$ cat config.mk
export PLATFORM = ihp-sg13g2
export DESIGN_NAME = lfsr_sched_flat
export DESIGN_NICKNAME = d
export VERILOG_FILES = /design/src/rtl/lfsr_sched_if.sv /design/src/rtl/lfsr_sched.sv /design/src/flat_wrapper.sv
export SDC_FILE = /design/constraint.sdc
export NUM_CORES = 1
export LEC_CHECK = 0
export BUFFER_PORTS_ARGS = -buffer_cell sg13g2_buf_4
export CELL_PAD_IN_SITES_DETAIL_PLACEMENT = 1
export CELL_PAD_IN_SITES_GLOBAL_PLACEMENT = 1
export CORE_MARGIN = 20
export CORE_UTILIZATION = 41
export CTS_CLUSTER_SIZE = 4
export DETAILED_ROUTE_END_ITERATION = 8
export PLACE_DENSITY_LB_ADDON = 0.1
export SKIP_LAST_GASP = 1
export SYNTH_ARGS = -nofsm -noshare
export SYNTH_HDL_FRONTEND = slang
export SYNTH_SLANG_ARGS = --single-unit
$ cat constraint.sdc
create_clock -name clk -period 1.5 [get_ports clk]
set_input_delay 0.225 -clock clk [delete_from_list [all_inputs] [get_ports clk]]
set_output_delay 0.225 -clock clk [all_outputs]
set_load 0.02 [all_outputs]
$ cat src/rtl/lfsr_sched_if.sv
// lfsr_sched_if
// Purpose : bundles the requester-facing signals of the shared LFSR word
//           server so that consumers and the server connect through one
//           port.
// Signals :
//   req       - level request per requester (driven by consumers)
//   gnt       - registered one-hot grant pulse (driven by the server)
//   rnd_data  - delivered 16-bit word, valid while rnd_valid is high
//   rnd_valid - high exactly when gnt is non-zero
// Modports: master = requester side, slave = server side.
interface lfsr_sched_if #(
  parameter int NUM_REQ = 4
) ();
  logic [NUM_REQ-1:0] req;
  logic [NUM_REQ-1:0] gnt;
  logic [15:0]        rnd_data;
  logic               rnd_valid;

  modport master (output req, input gnt, input rnd_data, input rnd_valid);
  modport slave  (input req, output gnt, output rnd_data, output rnd_valid);
endinterface

$ cat src/rtl/lfsr_sched.sv
// lfsr_sched
// Purpose : shared pseudo-random word server. One 16-bit maximal-length
//           Fibonacci LFSR (x^16+x^14+x^13+x^11+1) is seeded, optionally
//           warmed up, and then serves one word per cycle to NUM_REQ
//           requesters under round-robin arbitration. A step counter
//           flags each completed 65535-step period.
// Parameters:
//   NUM_REQ - number of requesters (2..8)
//   WARMUP  - LFSR steps discarded after every seed load (0..255)
// Ports   :
//   clk         - rising-edge clock
//   reset       - asynchronous active-high reset
//   seed_load   - single-cycle strobe; load seed and restart
//   seed        - seed value, sampled with seed_load (0 is loaded as 1)
//   bus         - lfsr_sched_if slave: req in; gnt, rnd_data, rnd_valid out
//   seeded      - high while serving words
//   period_done - one-cycle pulse when the step counter wraps 65534 -> 0
// Build option:
//   LFSR_SCHED_FREERUN_EN - when defined, the LFSR steps every serving
//   cycle regardless of requests; when undefined, it steps only on grants
//   so the delivered stream is exactly the LFSR sequence.
module lfsr_sched #(
  parameter int NUM_REQ = 4,
  parameter int WARMUP  = 0
) (
  input  logic            clk,
  input  logic            reset,
  input  logic            seed_load,
  input  logic [15:0]     seed,
  lfsr_sched_if.slave     bus,
  output logic            seeded,
  output logic            period_done
);

  localparam int PTR_W = (NUM_REQ > 1) ? $clog2(NUM_REQ) : 1;

  typedef enum logic [1:0] {
    ST_UNSEEDED = 2'd0,
    ST_WARMUP   = 2'd1,
    ST_SERVE    = 2'd2
  } fsm_t;

  fsm_t               r_fsm;
  fsm_t               w_fsmNext;
  logic [15:0]        r_lfsr;
  logic [PTR_W-1:0]   r_rrPtr;
  logic [15:0]        r_stepCnt;
  logic [7:0]         r_warmCnt;
  logic [NUM_REQ-1:0] r_gnt;
  logic [15:0]        r_rndData;
  logic               r_rndValid;
  logic               r_periodDone;

  logic [15:0]        w_lfsrNext;
  logic [15:0]        w_seedClean;
  logic               w_grantHit;
  logic [PTR_W-1:0]   w_grantIdx;
  logic [PTR_W-1:0]   w_ptrNext;
  logic [NUM_REQ-1:0] w_grantOneHot;
  logic               w_step;
  logic               w_doGrant;

  // One Fibonacci step; an all-zero seed would lock the register, so it
  // is replaced by 1 on load.
  assign w_lfsrNext  = {r_lfsr[14:0], r_lfsr[15] ^ r_lfsr[13] ^ r_lfsr[12] ^ r_lfsr[10]};
  assign w_seedClean = (seed == 16'h0000) ? 16'h0001 : seed;

  // Round-robin search: first look at requesters at or above the pointer,
  // then wrap around to the ones below it.
  always_comb begin
    w_grantHit    = 1'b0;
    w_grantIdx    = '0;
    w_grantOneHot = '0;
    for (int j = 0; j < NUM_REQ; j++) begin
      if (!w_grantHit && (j >= int'(r_rrPtr)) && bus.req[j]) begin
        w_grantHit = 1'b1;
        w_grantIdx = PTR_W'(j);
      end
    end
    for (int j = 0; j < NUM_REQ; j++) begin
      if (!w_grantHit && (j < int'(r_rrPtr)) && bus.req[j]) begin
        w_grantHit = 1'b1;
        w_grantIdx = PTR_W'(j);
      end
    end
    for (int j = 0; j < NUM_REQ; j++) begin
      if (w_grantHit && (PTR_W'(j) == w_grantIdx)) begin
        w_grantOneHot[j] = 1'b1;
      end
    end
  end

  // Pointer moves to just past the winner, wrapping at NUM_REQ (which need
  // not be a power of two).
  assign w_ptrNext = (w_grantIdx == PTR_W'(NUM_REQ - 1)) ? '0 : (w_grantIdx + 1'b1);

  // Next-state and step/grant decisions. A seed load wins over everything
  // else in the same cycle.
  always_comb begin
    w_fsmNext = r_fsm;
    w_step    = 1'b0;
    w_doGrant = 1'b0;
    if (seed_load) begin
      if (WARMUP > 0) begin
        w_fsmNext = ST_WARMUP;
      end else begin
        w_fsmNext = ST_SERVE;
      end
    end else begin
      case (r_fsm)
        ST_UNSEEDED: begin
          w_fsmNext = ST_UNSEEDED;
        end
        ST_WARMUP: begin
          w_step = 1'b1;
          if (r_warmCnt <= 8'd1) begin
            w_fsmNext = ST_SERVE;
          end
        end
        ST_SERVE: begin
          w_doGrant = w_grantHit;
`ifdef LFSR_SCHED_FREERUN_EN
          w_step    = 1'b1;
`else
          w_step    = w_grantHit;
`endif
        end
        default: begin
          w_fsmNext = ST_UNSEEDED;
        end
      endcase
    end
  end

  // State register for the controller.
  always_ff @(posedge clk or posedge reset) begin
    if (reset) begin
      r_fsm <= ST_UNSEEDED;
    end else begin
      r_fsm <= w_fsmNext;
    end
  end

  // Datapath: LFSR, step counter, warm-up counter, arbitration pointer and
  // the registered grant/word outputs. rnd_data only changes on a grant so
  // it keeps the last delivered word while idle.
  always_ff @(posedge clk or posedge reset) begin
    if (reset) begin
      r_lfsr       <= 16'h0001;
      r_rrPtr      <= '0;
      r_stepCnt    <= 16'h0000;
      r_warmCnt    <= 8'h00;
      r_gnt        <= '0;
      r_rndData    <= 16'h0000;
      r_rndValid   <= 1'b0;
      r_periodDone <= 1'b0;
    end else begin
      r_gnt        <= '0;
      r_rndValid   <= 1'b0;
      r_periodDone <= 1'b0;
      if (seed_load) begin
        r_lfsr    <= w_seedClean;
        r_stepCnt <= 16'h0000;
        r_warmCnt <= 8'(WARMUP);
      end else begin
        if (w_step) begin
          r_lfsr <= w_lfsrNext;
          // 65535 steps make one full period, so the count wraps at 65534.
          if (r_stepCnt == 16'hFFFE) begin
            r_stepCnt    <= 16'h0000;
            r_periodDone <= 1'b1;
          end else begin
            r_stepCnt <= r_stepCnt + 16'h0001;
          end
        end
        if (r_fsm == ST_WARMUP) begin
          r_warmCnt <= r_warmCnt - 8'd1;
        end
        if (w_doGrant) begin
          r_gnt      <= w_grantOneHot;
          r_rndData  <= r_lfsr;
          r_rndValid <= 1'b1;
          r_rrPtr    <= w_ptrNext;
        end
      end
    end
  end

  assign bus.gnt       = r_gnt;
  assign bus.rnd_data  = r_rndData;
  assign bus.rnd_valid = r_rndValid;
  assign seeded        = (r_fsm == ST_SERVE);
  assign period_done   = r_periodDone;

endmodule

$ cat src/flat_wrapper.sv
// flat-port wrapper written by rule: the top's interface ports become plain ports
module lfsr_sched_flat 
#(
  parameter int NUM_REQ = 4,
  parameter int WARMUP  = 0
)
  (clk, reset, seed_load, seed, seeded, period_done, bus_req, bus_gnt, bus_rnd_data, bus_rnd_valid);
  lfsr_sched_if #(.NUM_REQ(NUM_REQ)) bus_i ();
  input  logic clk;
  input  logic reset;
  input  logic seed_load;
  input  logic [15:0] seed;
  output logic seeded;
  output logic period_done;
  input wire logic [$bits(bus_i.req)-1:0] bus_req;
  output wire logic [$bits(bus_i.gnt)-1:0] bus_gnt;
  output wire logic [$bits(bus_i.rnd_data)-1:0] bus_rnd_data;
  output wire logic [$bits(bus_i.rnd_valid)-1:0] bus_rnd_valid;
  assign bus_i.req = bus_req;
  assign bus_gnt = bus_i.gnt;
  assign bus_rnd_data = bus_i.rnd_data;
  assign bus_rnd_valid = bus_i.rnd_valid;
  lfsr_sched #(.NUM_REQ(NUM_REQ), .WARMUP(WARMUP)) u_core (.clk(clk), .reset(reset), .seed_load(seed_load), .seed(seed), .bus(bus_i), .seeded(seeded), .period_done(period_done));
endmodule
==> results of run 1 <==
## through the flow
step | hold slack, ns | instance area [µm²]
2_1_floorplan | 0.268 | 4920
6_report | 0.0573 | 6180
3_5_place_dp | 0.293 | 5750
5_1_grt | 0.0200 | 6180
4_1_cts | 0.0484 | 6180
3_3_place_gp | 0.284 | 5750
## cell type report
class | instances | area (µm²) | area share, %
clock buffers | 17 | 392 | 6.34
clock inverters | 7 | 38.1 | 0.616
inverters | 15 | 83.5 | 1.35
multi-input cells | 187 | 1910 | 30.9
flip-flops and latches | 57 | 2790 | 45.2
repair buffers | 84 | 967 | 15.6
## worst max-delay path, stage by stage (launching register included)
cell,delay [ns]
dfrbpq_1,0.22
nand4_1,0.18
nor4_2,0.25
buf_1,0.19
a21oi_1,0.09
o21ai_1,0.12
o21ai_1,0.08
## state kept, by name, indices dropped and copies added (netlist names)
name and cells:
u_core.period_done 1, u_core.r_fsm 1, u_core.r_stepCnt 16, u_core.r_rrPtr 2, u_core.bus.gnt 4, u_core.bus.rnd_data 16, u_core.r_lfsr 16, u_core.bus.rnd_valid 1
## layout by cell type (no fill, tap or decap), types with 2 or more instances in the layout
| master | n |
|---|---|
| a21o_1 | 4 |
| a21oi_1 | 17 |
| a22oi_1 | 19 |
| and2_1 | 3 |
| and4_1 | 2 |
| buf_1 | 33 |
| buf_2 | 4 |
| buf_4 | 47 |
| buf_8 | 17 |
| dfrbpq_1 | 57 |
| inv_1 | 21 |
| mux2_1 | 16 |
| nand2_1 | 42 |
| nand2b_1 | 2 |
| nand3_1 | 8 |
| nand3b_1 | 2 |
| nand4_1 | 9 |
| nor2_1 | 6 |
| nor2_2 | 2 |
| nor2b_1 | 6 |
| nor3_1 | 6 |
| nor4_1 | 4 |
| o21ai_1 | 28 |
| or3_1 | 2 |
| xnor2_1 | 2 |
## per-layer routing
layer / share of wire [%] / global-route usage [%] / vias to the layer above / wire length (µm)
Metal2: 49 / 14.7 / 1057 / 4760
Metal3: 50 / 11.0 / 32 / 4850
Metal1: - / - / 1203 / -
Metal4: 1.2 / 0 / 0 / 120
Metal5: 0 / 0 / - / 0
## power groups by stage
stage               Sequential (µW)  Combinational, µW  Clock, µW
floorplan                      2380                191          0
global placement               2350                458          0
detailed placement             2350                464          0
CTS                            2330                466       1290
global route                   2340                498       1350
finish                         2330                456       1260
## cells in the mapped netlist
cell type  instances  share of area, %
or3_1              2              0.52
nor4_1             4              0.89
buf_8              1              0.48
buf_2              7               1.3
nor2b_1            6               1.1
and4_1             2              0.59
and2_1             3              0.55
a22oi_1           19               4.2
mux2_1            16               5.9
inv_1             14               1.6
or2_1              1              0.18
xnor2_1            2              0.59
nand3b_1           2              0.52
a221oi_1           1              0.30
nand2b_1           2              0.37
nor3_1             6               1.1
inv_2              1              0.15
nand4_1            9               2.0
nor2_2             2              0.44
a21oi_2            1              0.30
buf_1              4              0.59
a21oi_1           17               3.1
xor2_1             1              0.30
nor4_2             1              0.44
a21o_1             4               1.0
nor2_1             6              0.89
or4_2              1              0.33
o21ai_1           28               5.2
buf_4              1              0.30
or4_1              1              0.30
nand3_1            8               1.5
dfrbpq_1          57                57
nand2_1           42               6.2
## cell families after synthesis
| group | Yosys count |
|---|---|
| flops | 57 |
| simple gates | 98 |
| mux | 16 |
| buf+inv | 28 |
| xor+xnor | 3 |
| compound gates | 70 |
## worst paths after layout
path                                         to  cells past startpoint                 from  slack (ns)
setup reg to reg           u_core.r_stepCnt[10]                      6  u_core.r_stepCnt[3]        0.24
max in group asynchronous     u_core.bus.gnt[1]                      4                reset        0.84
hold / removal             u_core.r_stepCnt[14]                      2            seed_load        0.06
hold reg to reg             u_core.r_stepCnt[7]                      1  u_core.r_stepCnt[7]        0.30
min in group asynchronous   u_core.r_stepCnt[9]                      2                reset        0.27
setup / recovery           u_core.r_stepCnt[10]                      6  u_core.r_stepCnt[3]        0.24
==> metrics.cfg, run 1 <==
[status]
status=finished with violations
violations=fanout limit

[clock_tree]
cts_sinks=57
htree_levels=4
ctsResizeCount=0
postCtsSetupRepairBufs=0
clk_pin_slew_ns=0.03
cts_tree=done
ctsHoldBuffers=0
cts_root_buf=buf_4
cts_made_buffers=17
clock_latency_ns=0.33
clockBufferDepth=2

[critical_path]
end_kind=flop
cp_max_fo=6
cp-start-kind=flop
cp.required_ns=1.71
worstPathArrival_ns=1.46
crit_type=flop to flop

[power_and_ir_drop]
intPower_uw=3300
combPwrFrac_pct=11.3
switching_share_pct=18.4
power.share.clock_pct=31.1
ir_worst_vdd_uv=11500
power_uw=4040
p_leak_uw=0.340
p_sw_uw=744
powerDensity_mw_per_mm2=654
pwr-share-seq_pct=57.6

[drt]
dr.pass1.iters=4
vias=2292
viasPerCell=6.25
routedWlPerCell_um=26.5
drt-initial-drc-count=98
drt_wl_total_mm=9.73
drc=0
ant_nets=0

[sta]
rsz0062_at_grt=no
fin_crit_sh_pct=83.9
drv_fanout=1
hold_viol=0
finalSetupTns_ns=0
min_period_ns=1.26
drv_slew=0
setup_ws_ns=0.242
max_freq_mhz=795
setup_viol=0
worst_slew_pin_slew_ns=0.314
max_slew_margin_pct=87.5
skew_ns=0.00975

[synthesis]
syn_nets=295
ys_warn_count=1
synth_compound_area_share_pct=14.1
syn_inst=272
yosys.area_share.simple_pct=17.9
yosysSeqAreaShare_pct=56.8
netlist_area_mm2=0.00492
ys_seq_elements=57
ys_types=33
synth_comb_area_leader=simple AND/OR/NAND/NOR gates
synth_xor_area_share_pct=0.886
synth_mux_area_share_pct=5.91
syn_avg_cell_area_um2=18.1

[finish]
antenna_cells=0
fillers=761
utilization_pct=53.6
final_cells=367
fin_nets=385
drive_gt1_share_pct=20.2
area_growth_pct=25.8

[flow_run]
max-cap-violations=0

[grt]
grt_pass1_wl_mm=15.6
track_usage_pct=6.34
grt_overflow=0
grt_max_degree=17
grt_pass1_vias=2462
antenna_found_initial=0

[placed_design]
dpl_worst_slack_ns=0.149
gp_congestion=0.509
dpl.hpwl_mm=7.67
placedCellCount=343
port_buffers=45

[die]
start_util_pct=42.6
dieArea_mm2=0.0223
chipWidth_um=149
taps=0
rows=28
pin_count=46
die_h_um=149
core_area_mm2=0.0115

[min_path]
hold_class=input port to flop

Note: power is estimated with default switching activity, not from simulation.
==> run 2, diff against run 1 <==
==> constraint.sdc (replaced) <==
create_clock -name clk -period 1.1 [get_ports clk]
set_input_delay 0.165 -clock clk [delete_from_list [all_inputs] [get_ports clk]]
set_output_delay 0.165 -clock clk [all_outputs]
set_load 0.02 [all_outputs]
==> run 2 against run 1 <==
  * Combinational power increased by 51%
  * Routed wire length increased by 13%
  * Core utilization increased by 5.2 points
  * Non-clock buffer count increased by 47
  * Total power increased by 39%
  * Setup slack got worse by 0.29 ns
  * Via count increased by 8.6%
  * Critical path depth increased by 1
  * The run ends with fanout limit, setup timing unresolved
  * Clock skew decreased by 0.0053 ns
  * First-iteration DRC count decreased by 2.0%
==> metrics.cfg, run 2 (synthesized netlist as in run 1, its figures left out) <==
[status]
status=finished with violations  ; unchanged
violations=fanout limit, setup timing  ; was fanout limit

[finish]
layout_common_cells=56 x buf_1, 54 x dfrbpq_1, 49 x buf_4  ; was 57 x dfrbpq_1, 47 x buf_4, 42 x nand2_1
regArea_mm2=0.00280  ; was 0.00279 mm²
drive_gt1_share_pct=27.3  ; was 20.2%
layout_commonest_cell=buf_1  ; was dfrbpq_1
fillers=754  ; was 761
final_cells=414  ; was 367
antenna_cells=0  ; unchanged
utilization_pct=58.8  ; was 53.6%
final_area_mm2=0.00678  ; was 0.00618 mm²
area_growth_pct=38.0  ; was 25.8%
multi_input_area_mm2=0.00197  ; was 0.00191 mm²
fin_nets=432  ; was 385

[sta]
drv_slew=0  ; unchanged
setup_viol=15  ; was 0
worst_slew_pin_slew_ns=0.217  ; was 0.314 ns
fin_crit_sh_pct=105  ; was 83.9%
min_period_ns=1.15  ; was 1.26 ns
drv_fanout=1  ; unchanged
finalSetupTns_ns=-0.459  ; was 0 ns
setup_ws_ns=-0.0507  ; was 0.242 ns
max_freq_mhz=869  ; was 795 MHz
hold_viol=0  ; unchanged
skew_ns=0.00442  ; was 0.00975 ns
max_slew_margin_pct=91.4  ; was 87.5%
rsz0062_at_grt=yes  ; was no

[grt]
track_usage_pct=6.99  ; was 6.34%
metal3_usage_pct=11.7  ; was 11.0%
grt_max_degree=17  ; unchanged
top_usage_layer=Metal2  ; unchanged
metal2_usage_pct=16.7  ; was 14.7%
use_metal4_pct=0.126  ; was 0%
grt_pass1_vias=2720  ; was 2462
grt_overflow=0  ; unchanged
grt_pass1_wl_mm=17.3  ; was 15.6 mm
antenna_found_initial=0  ; unchanged

[drt]
ant_nets=0  ; unchanged
drt-initial-drc-count=96  ; was 98
vias=2490  ; was 2292
metal4_wirelength_um=137  ; was 120 µm
viasPerCell=6.01  ; was 6.25
routedWlPerCell_um=26.6  ; was 26.5 µm
dr.pass1.iters=4  ; unchanged
dr_wl_metal3_mm=5.10  ; was 4.85 mm
drt_wl_total_mm=11.0  ; was 9.73 mm
drc=0  ; unchanged
drt-metal2-wl_mm=5.77  ; was 4.76 mm

[flow_run]
max-cap-violations=0  ; unchanged

[clock_tree]
cts_root_buf=buf_4  ; unchanged
htree_levels=4  ; unchanged
clk_pin_slew_ns=0.03  ; about the same
cts_sinks=57  ; unchanged
clockBufferDepth=2  ; unchanged
cts_made_buffers=17  ; unchanged
cts_tree=done  ; unchanged
clock_latency_ns=0.33  ; about the same
ctsHoldBuffers=0  ; unchanged

[die]
taps=0  ; unchanged
core_area_mm2=0.0115  ; unchanged
dieArea_mm2=0.0223  ; unchanged
start_util_pct=42.6  ; unchanged
rows=28  ; unchanged
die_h_um=149  ; unchanged
pin_count=46  ; unchanged
chipWidth_um=149  ; unchanged

[power_and_ir_drop]
power_uw=5630  ; was 4040 µW
powerDensity_mw_per_mm2=830  ; was 654 mW/mm²
ir_worst_vdd_uv=10100  ; was 11500 µV
p_leak_uw=0.305  ; was 0.340 µW

[placed_design]
placedCellCount=384  ; was 343
gp_congestion=0.502  ; was 0.509
port_buffers=45  ; unchanged
placed_area_mm2=0.00622  ; was 0.00575 mm²
dpl.hpwl_mm=8.40  ; was 7.67 mm

[min_path]
hold_class=input port to flop  ; unchanged

[critical_path]
cp_max_fo=5  ; was 6
crit_type=flop to flop  ; unchanged
worstPathArrival_ns=1.36  ; was 1.46 ns
cp-start-kind=flop  ; unchanged
cp.required_ns=1.31  ; was 1.71 ns
end_kind=flop  ; unchanged

run 2: cell types whose count changed in the layout (fill, tap and decap cells not counted), sizes merged:
cell / change
buf: +47
run 2: power by group:
group / internal (µW) / total [µW] / switching (µW)
registers: 3060 / 3170 / 108
logic: 361 / 689 / 327
clock network: 1110 / 1770 / 655
total: 4540 / 5630 / 1090
run 2: area by class of cell:
type	count	area share [%]
clock buffer	17	5.78
timing repair buffer	131	22.1
inverter	15	1.26
multi-input combinational	187	29.0
sequential	57	41.3
clock inverter	7	0.562
run 2: worst paths after layout:
kind | startpoint | to | slack [ns] | cells past startpoint
setup / recovery | u_core.r_stepCnt[6] | u_core.r_stepCnt[1] | -0.05 | 7
hold / removal | seed[0] | u_core.r_lfsr[0] | 0.05 | 3
setup reg to reg | u_core.r_stepCnt[6] | u_core.r_stepCnt[1] | -0.05 | 7
hold reg to reg | u_core.r_lfsr[4] | u_core.r_lfsr[4] | 0.30 | 2
max in group asynchronous | reset | u_core.r_stepCnt[6] | 0.70 | 4
min in group asynchronous | reset | u_core.r_stepCnt[15] | 0.11 | 3
run 2: critical path, cell delays in order (launching register included):
cell	delay [ns]
dfrbpq_2	0.19
nand4_1	0.14
buf_2	0.12
nor4_2	0.16
buf_2	0.17
a21oi_1	0.08
o21ai_1	0.11
o21ai_1	0.08
run 2: timing repair:
action,CTS,global route
setup buffers,4,2
setup endpoints to repair,16,17
gates resized for setup,5,12
endpoints found under the hold margin,0,0
pin swaps,9,14
run 2: routing by layer:
layer	vias up	share of wire, %
Metal3	32	46
Metal5	-	0.027
Metal2	1155	52
Metal1	1301	-
Metal4	2	1.2
run 2: metrics by stage:
stage | setup WS [ns] | hold slack (ns)
3_3_place_gp | -0.0698 | 0.289
4_1_cts | -0.0673 | 0.0461
2_1_floorplan | -0.0336 | 0.268
5_1_grt | -0.140 | 0.0319
6_report | -0.0507 | 0.0535
3_5_place_dp | -0.104 | 0.290
==> run 3, diff against run 2 <==
--- a/config.mk
+++ b/config.mk
@@ -12,7 +12,7 @@
 export CORE_UTILIZATION = 41
 export CTS_CLUSTER_SIZE = 4
 export DETAILED_ROUTE_END_ITERATION = 8
-export PLACE_DENSITY_LB_ADDON = 0.1
+export PLACE_DENSITY = 0.88
 export SKIP_LAST_GASP = 1
 export SYNTH_ARGS = -nofsm -noshare
 export SYNTH_HDL_FRONTEND = slang
==> run 3 against run 2 <==
  * The flow still finishes with violations (fanout limit, setup timing)
  * Flip-flop and latch count unchanged
  * Global-route usage up 0.92 points
  * Clock skew up 0.00090 ns
  * Core utilization down 0.88 points
  * Largest cell class unchanged
  * Largest power group unchanged
  * Highest routed layer is now Metal4
==> metrics.cfg, run 3 (synthesized netlist as in run 1, its figures left out) <==
[flow_run]
max-cap-violations=0  ; unchanged

[critical_path]
critPathLaunch=u_core.r_stepCnt[14]  ; was u_core.r_stepCnt[6]
r2r-start=u_core.r_stepCnt[14]  ; was u_core.r_stepCnt[6]
worstPathArrival_ns=1.41  ; was 1.36 ns
cp_max_fo=8  ; was 5
cp.required_ns=1.31  ; about the same
crit_type=flop to flop  ; unchanged
worstRegToRegCells=7  ; unchanged
end_kind=flop  ; unchanged
cp-start-kind=flop  ; unchanged

[sta]
drv_fanout=1  ; unchanged
setup_viol=16  ; was 15
drv_slew=0  ; unchanged
max_slew_margin_pct=90.6  ; was 91.4%
fin_crit_sh_pct=109  ; was 105%
setup_ws_ns=-0.102  ; was -0.0507 ns
hold_viol=0  ; unchanged
min_period_ns=1.20  ; was 1.15 ns
skew_ns=0.00533  ; was 0.00442 ns
worst_slew_pin_slew_ns=0.237  ; was 0.217 ns
max_freq_mhz=832  ; was 869 MHz
rsz0062_at_grt=yes  ; unchanged

[clock_tree]
htree_levels=4  ; unchanged
clock_latency_ns=0.33  ; about the same
clk_pin_slew_ns=0.03  ; about the same
cts_sinks=57  ; unchanged
cts_tree=done  ; unchanged
cts_root_buf=buf_4  ; unchanged
cts_made_buffers=17  ; unchanged
ctsHoldBuffers=0  ; unchanged
clockBufferDepth=2  ; unchanged

[die]
start_util_pct=42.6  ; unchanged
taps=0  ; unchanged
chipWidth_um=149  ; unchanged
die_h_um=149  ; unchanged
core_area_mm2=0.0115  ; unchanged
dieArea_mm2=0.0223  ; unchanged
pin_count=46  ; unchanged
rows=28  ; unchanged

[drt]
routedWlPerCell_um=28.9  ; was 26.6 µm
drt-initial-drc-count=159  ; was 96
drc=0  ; unchanged
dr.pass1.iters=4  ; unchanged
ant_nets=0  ; unchanged
vias=2592  ; was 2490
dr_wl_metal3_mm=4.97  ; was 5.10 mm
metal4_wirelength_um=513  ; was 137 µm
viasPerCell=6.17  ; was 6.01
drt-metal2-wl_mm=6.68  ; was 5.77 mm
dr.max_layer_used=Metal4  ; was Metal5
drt_wl_total_mm=12.2  ; was 11.0 mm

[power_and_ir_drop]
ir_worst_vdd_uv=9580  ; was 10100 µV
p_leak_uw=0.306  ; was 0.305 µW
powerDensity_mw_per_mm2=858  ; was 830 mW/mm²

[status]
violations=fanout limit, setup timing  ; unchanged
status=finished with violations  ; unchanged

[finish]
utilization_pct=57.9  ; was 58.8%
drive_gt1_share_pct=26.0  ; was 27.3%
layout_common_cells=64 x buf_1, 52 x dfrbpq_1, 49 x buf_4  ; was 56 x buf_1, 54 x dfrbpq_1, 49 x buf_4
area_growth_pct=35.9  ; was 38.0%
multi_input_area_mm2=0.00195  ; was 0.00197 mm²
antenna_cells=0  ; unchanged
final_cells=420  ; was 414
layout_commonest_cell=buf_1  ; unchanged
fillers=759  ; was 754
regArea_mm2=0.00280  ; about the same
fin_nets=430  ; was 432

[placed_design]
gp_congestion=0.515  ; was 0.502
dpl.hpwl_mm=8.55  ; was 8.40 mm
port_buffers=45  ; unchanged
placedCellCount=378  ; was 384

[grt]
grt_pass1_vias=2775  ; was 2720
grt_overflow=0  ; unchanged
track_usage_pct=7.90  ; was 6.99%
grt_max_degree=17  ; unchanged
grt_pass1_wl_mm=19.2  ; was 17.3 mm
antenna_found_initial=0  ; unchanged

[min_path]
hold_class=input port to flop  ; unchanged
hp-start=seed[1]  ; was seed[0]
whs_path_depth=3  ; unchanged

==> run 3: cell count changes in the layout (fill, tap and decap cells not counted), sizes merged <==
cell | before | now
buf | 148 | 154
==> run 3: path summary, 6_finish.rpt <==
path / endpoint / slack (ns)
worst max-delay path: u_core.r_stepCnt[4] / -0.10
worst min register to register: u_core.r_lfsr[3] / 0.30
worst min-delay path: u_core.r_lfsr[1] / 0.06
worst max register to register: u_core.r_stepCnt[4] / -0.10
max in group asynchronous: u_core.r_rrPtr[1] / 0.64
min in group asynchronous: u_core.r_lfsr[3] / 0.09
==> run 3: per-stage QoR <==
stage	hold slack [ns]	setup slack [ns]	power, µW	cell area (µm²)	TNS, ns
finish	0.0594	-0.102	5730	6680	-1.14
global route	0.0315	-0.194	5920	6680	-2.78
CTS	0.0451	-0.0680	5760	6630	-0.848
detailed placement	0.291	-0.169	3870	6070	-2.01
global placement	0.283	-0.0725	3840	6070	-0.732
floorplan	0.268	-0.0336	3500	4920	-0.244
==> run 3: critical path, stage by stage, from the launching register on <==
cell	delay [ns]
dfrbpq_2	0.19
nand4_1	0.17
nor4_2	0.20
buf_2	0.14
a21oi_2	0.15
buf_2	0.13
nand3b_1	0.05
o21ai_1	0.05
==> run 3: cell type report <==
| cell class | instances | share of cell area, % |
|---|---|---|
| clock buffers | 25 | 6.74 |
| clock inverters | 7 | 0.570 |
| inverters | 15 | 1.30 |
| multi-input cells | 187 | 29.1 |
| flip-flops and latches | 57 | 41.9 |
| repair buffers | 129 | 20.3 |
==> run 3: repair_timing <==
item                                    4_1_cts  5_1_grt
resized for setup                             4        9
setup buffers                                 7        3
pin swaps                                     5        5
endpoints found under the setup margin       16       29
==> run 3: report_power, final <==
part	internal, µW	switching [µW]
logic	344	342
registers	3060	111
clock network	1190	674
total	4600	1130
==> run 3: layer usage <==
layer / track usage, % / vias to the layer above
Metal1: - / 1306
Metal2: 21.2 / 1214
Metal3: 11.2 / 72
Metal4: 0.483 / 0
Metal5: 0 / -
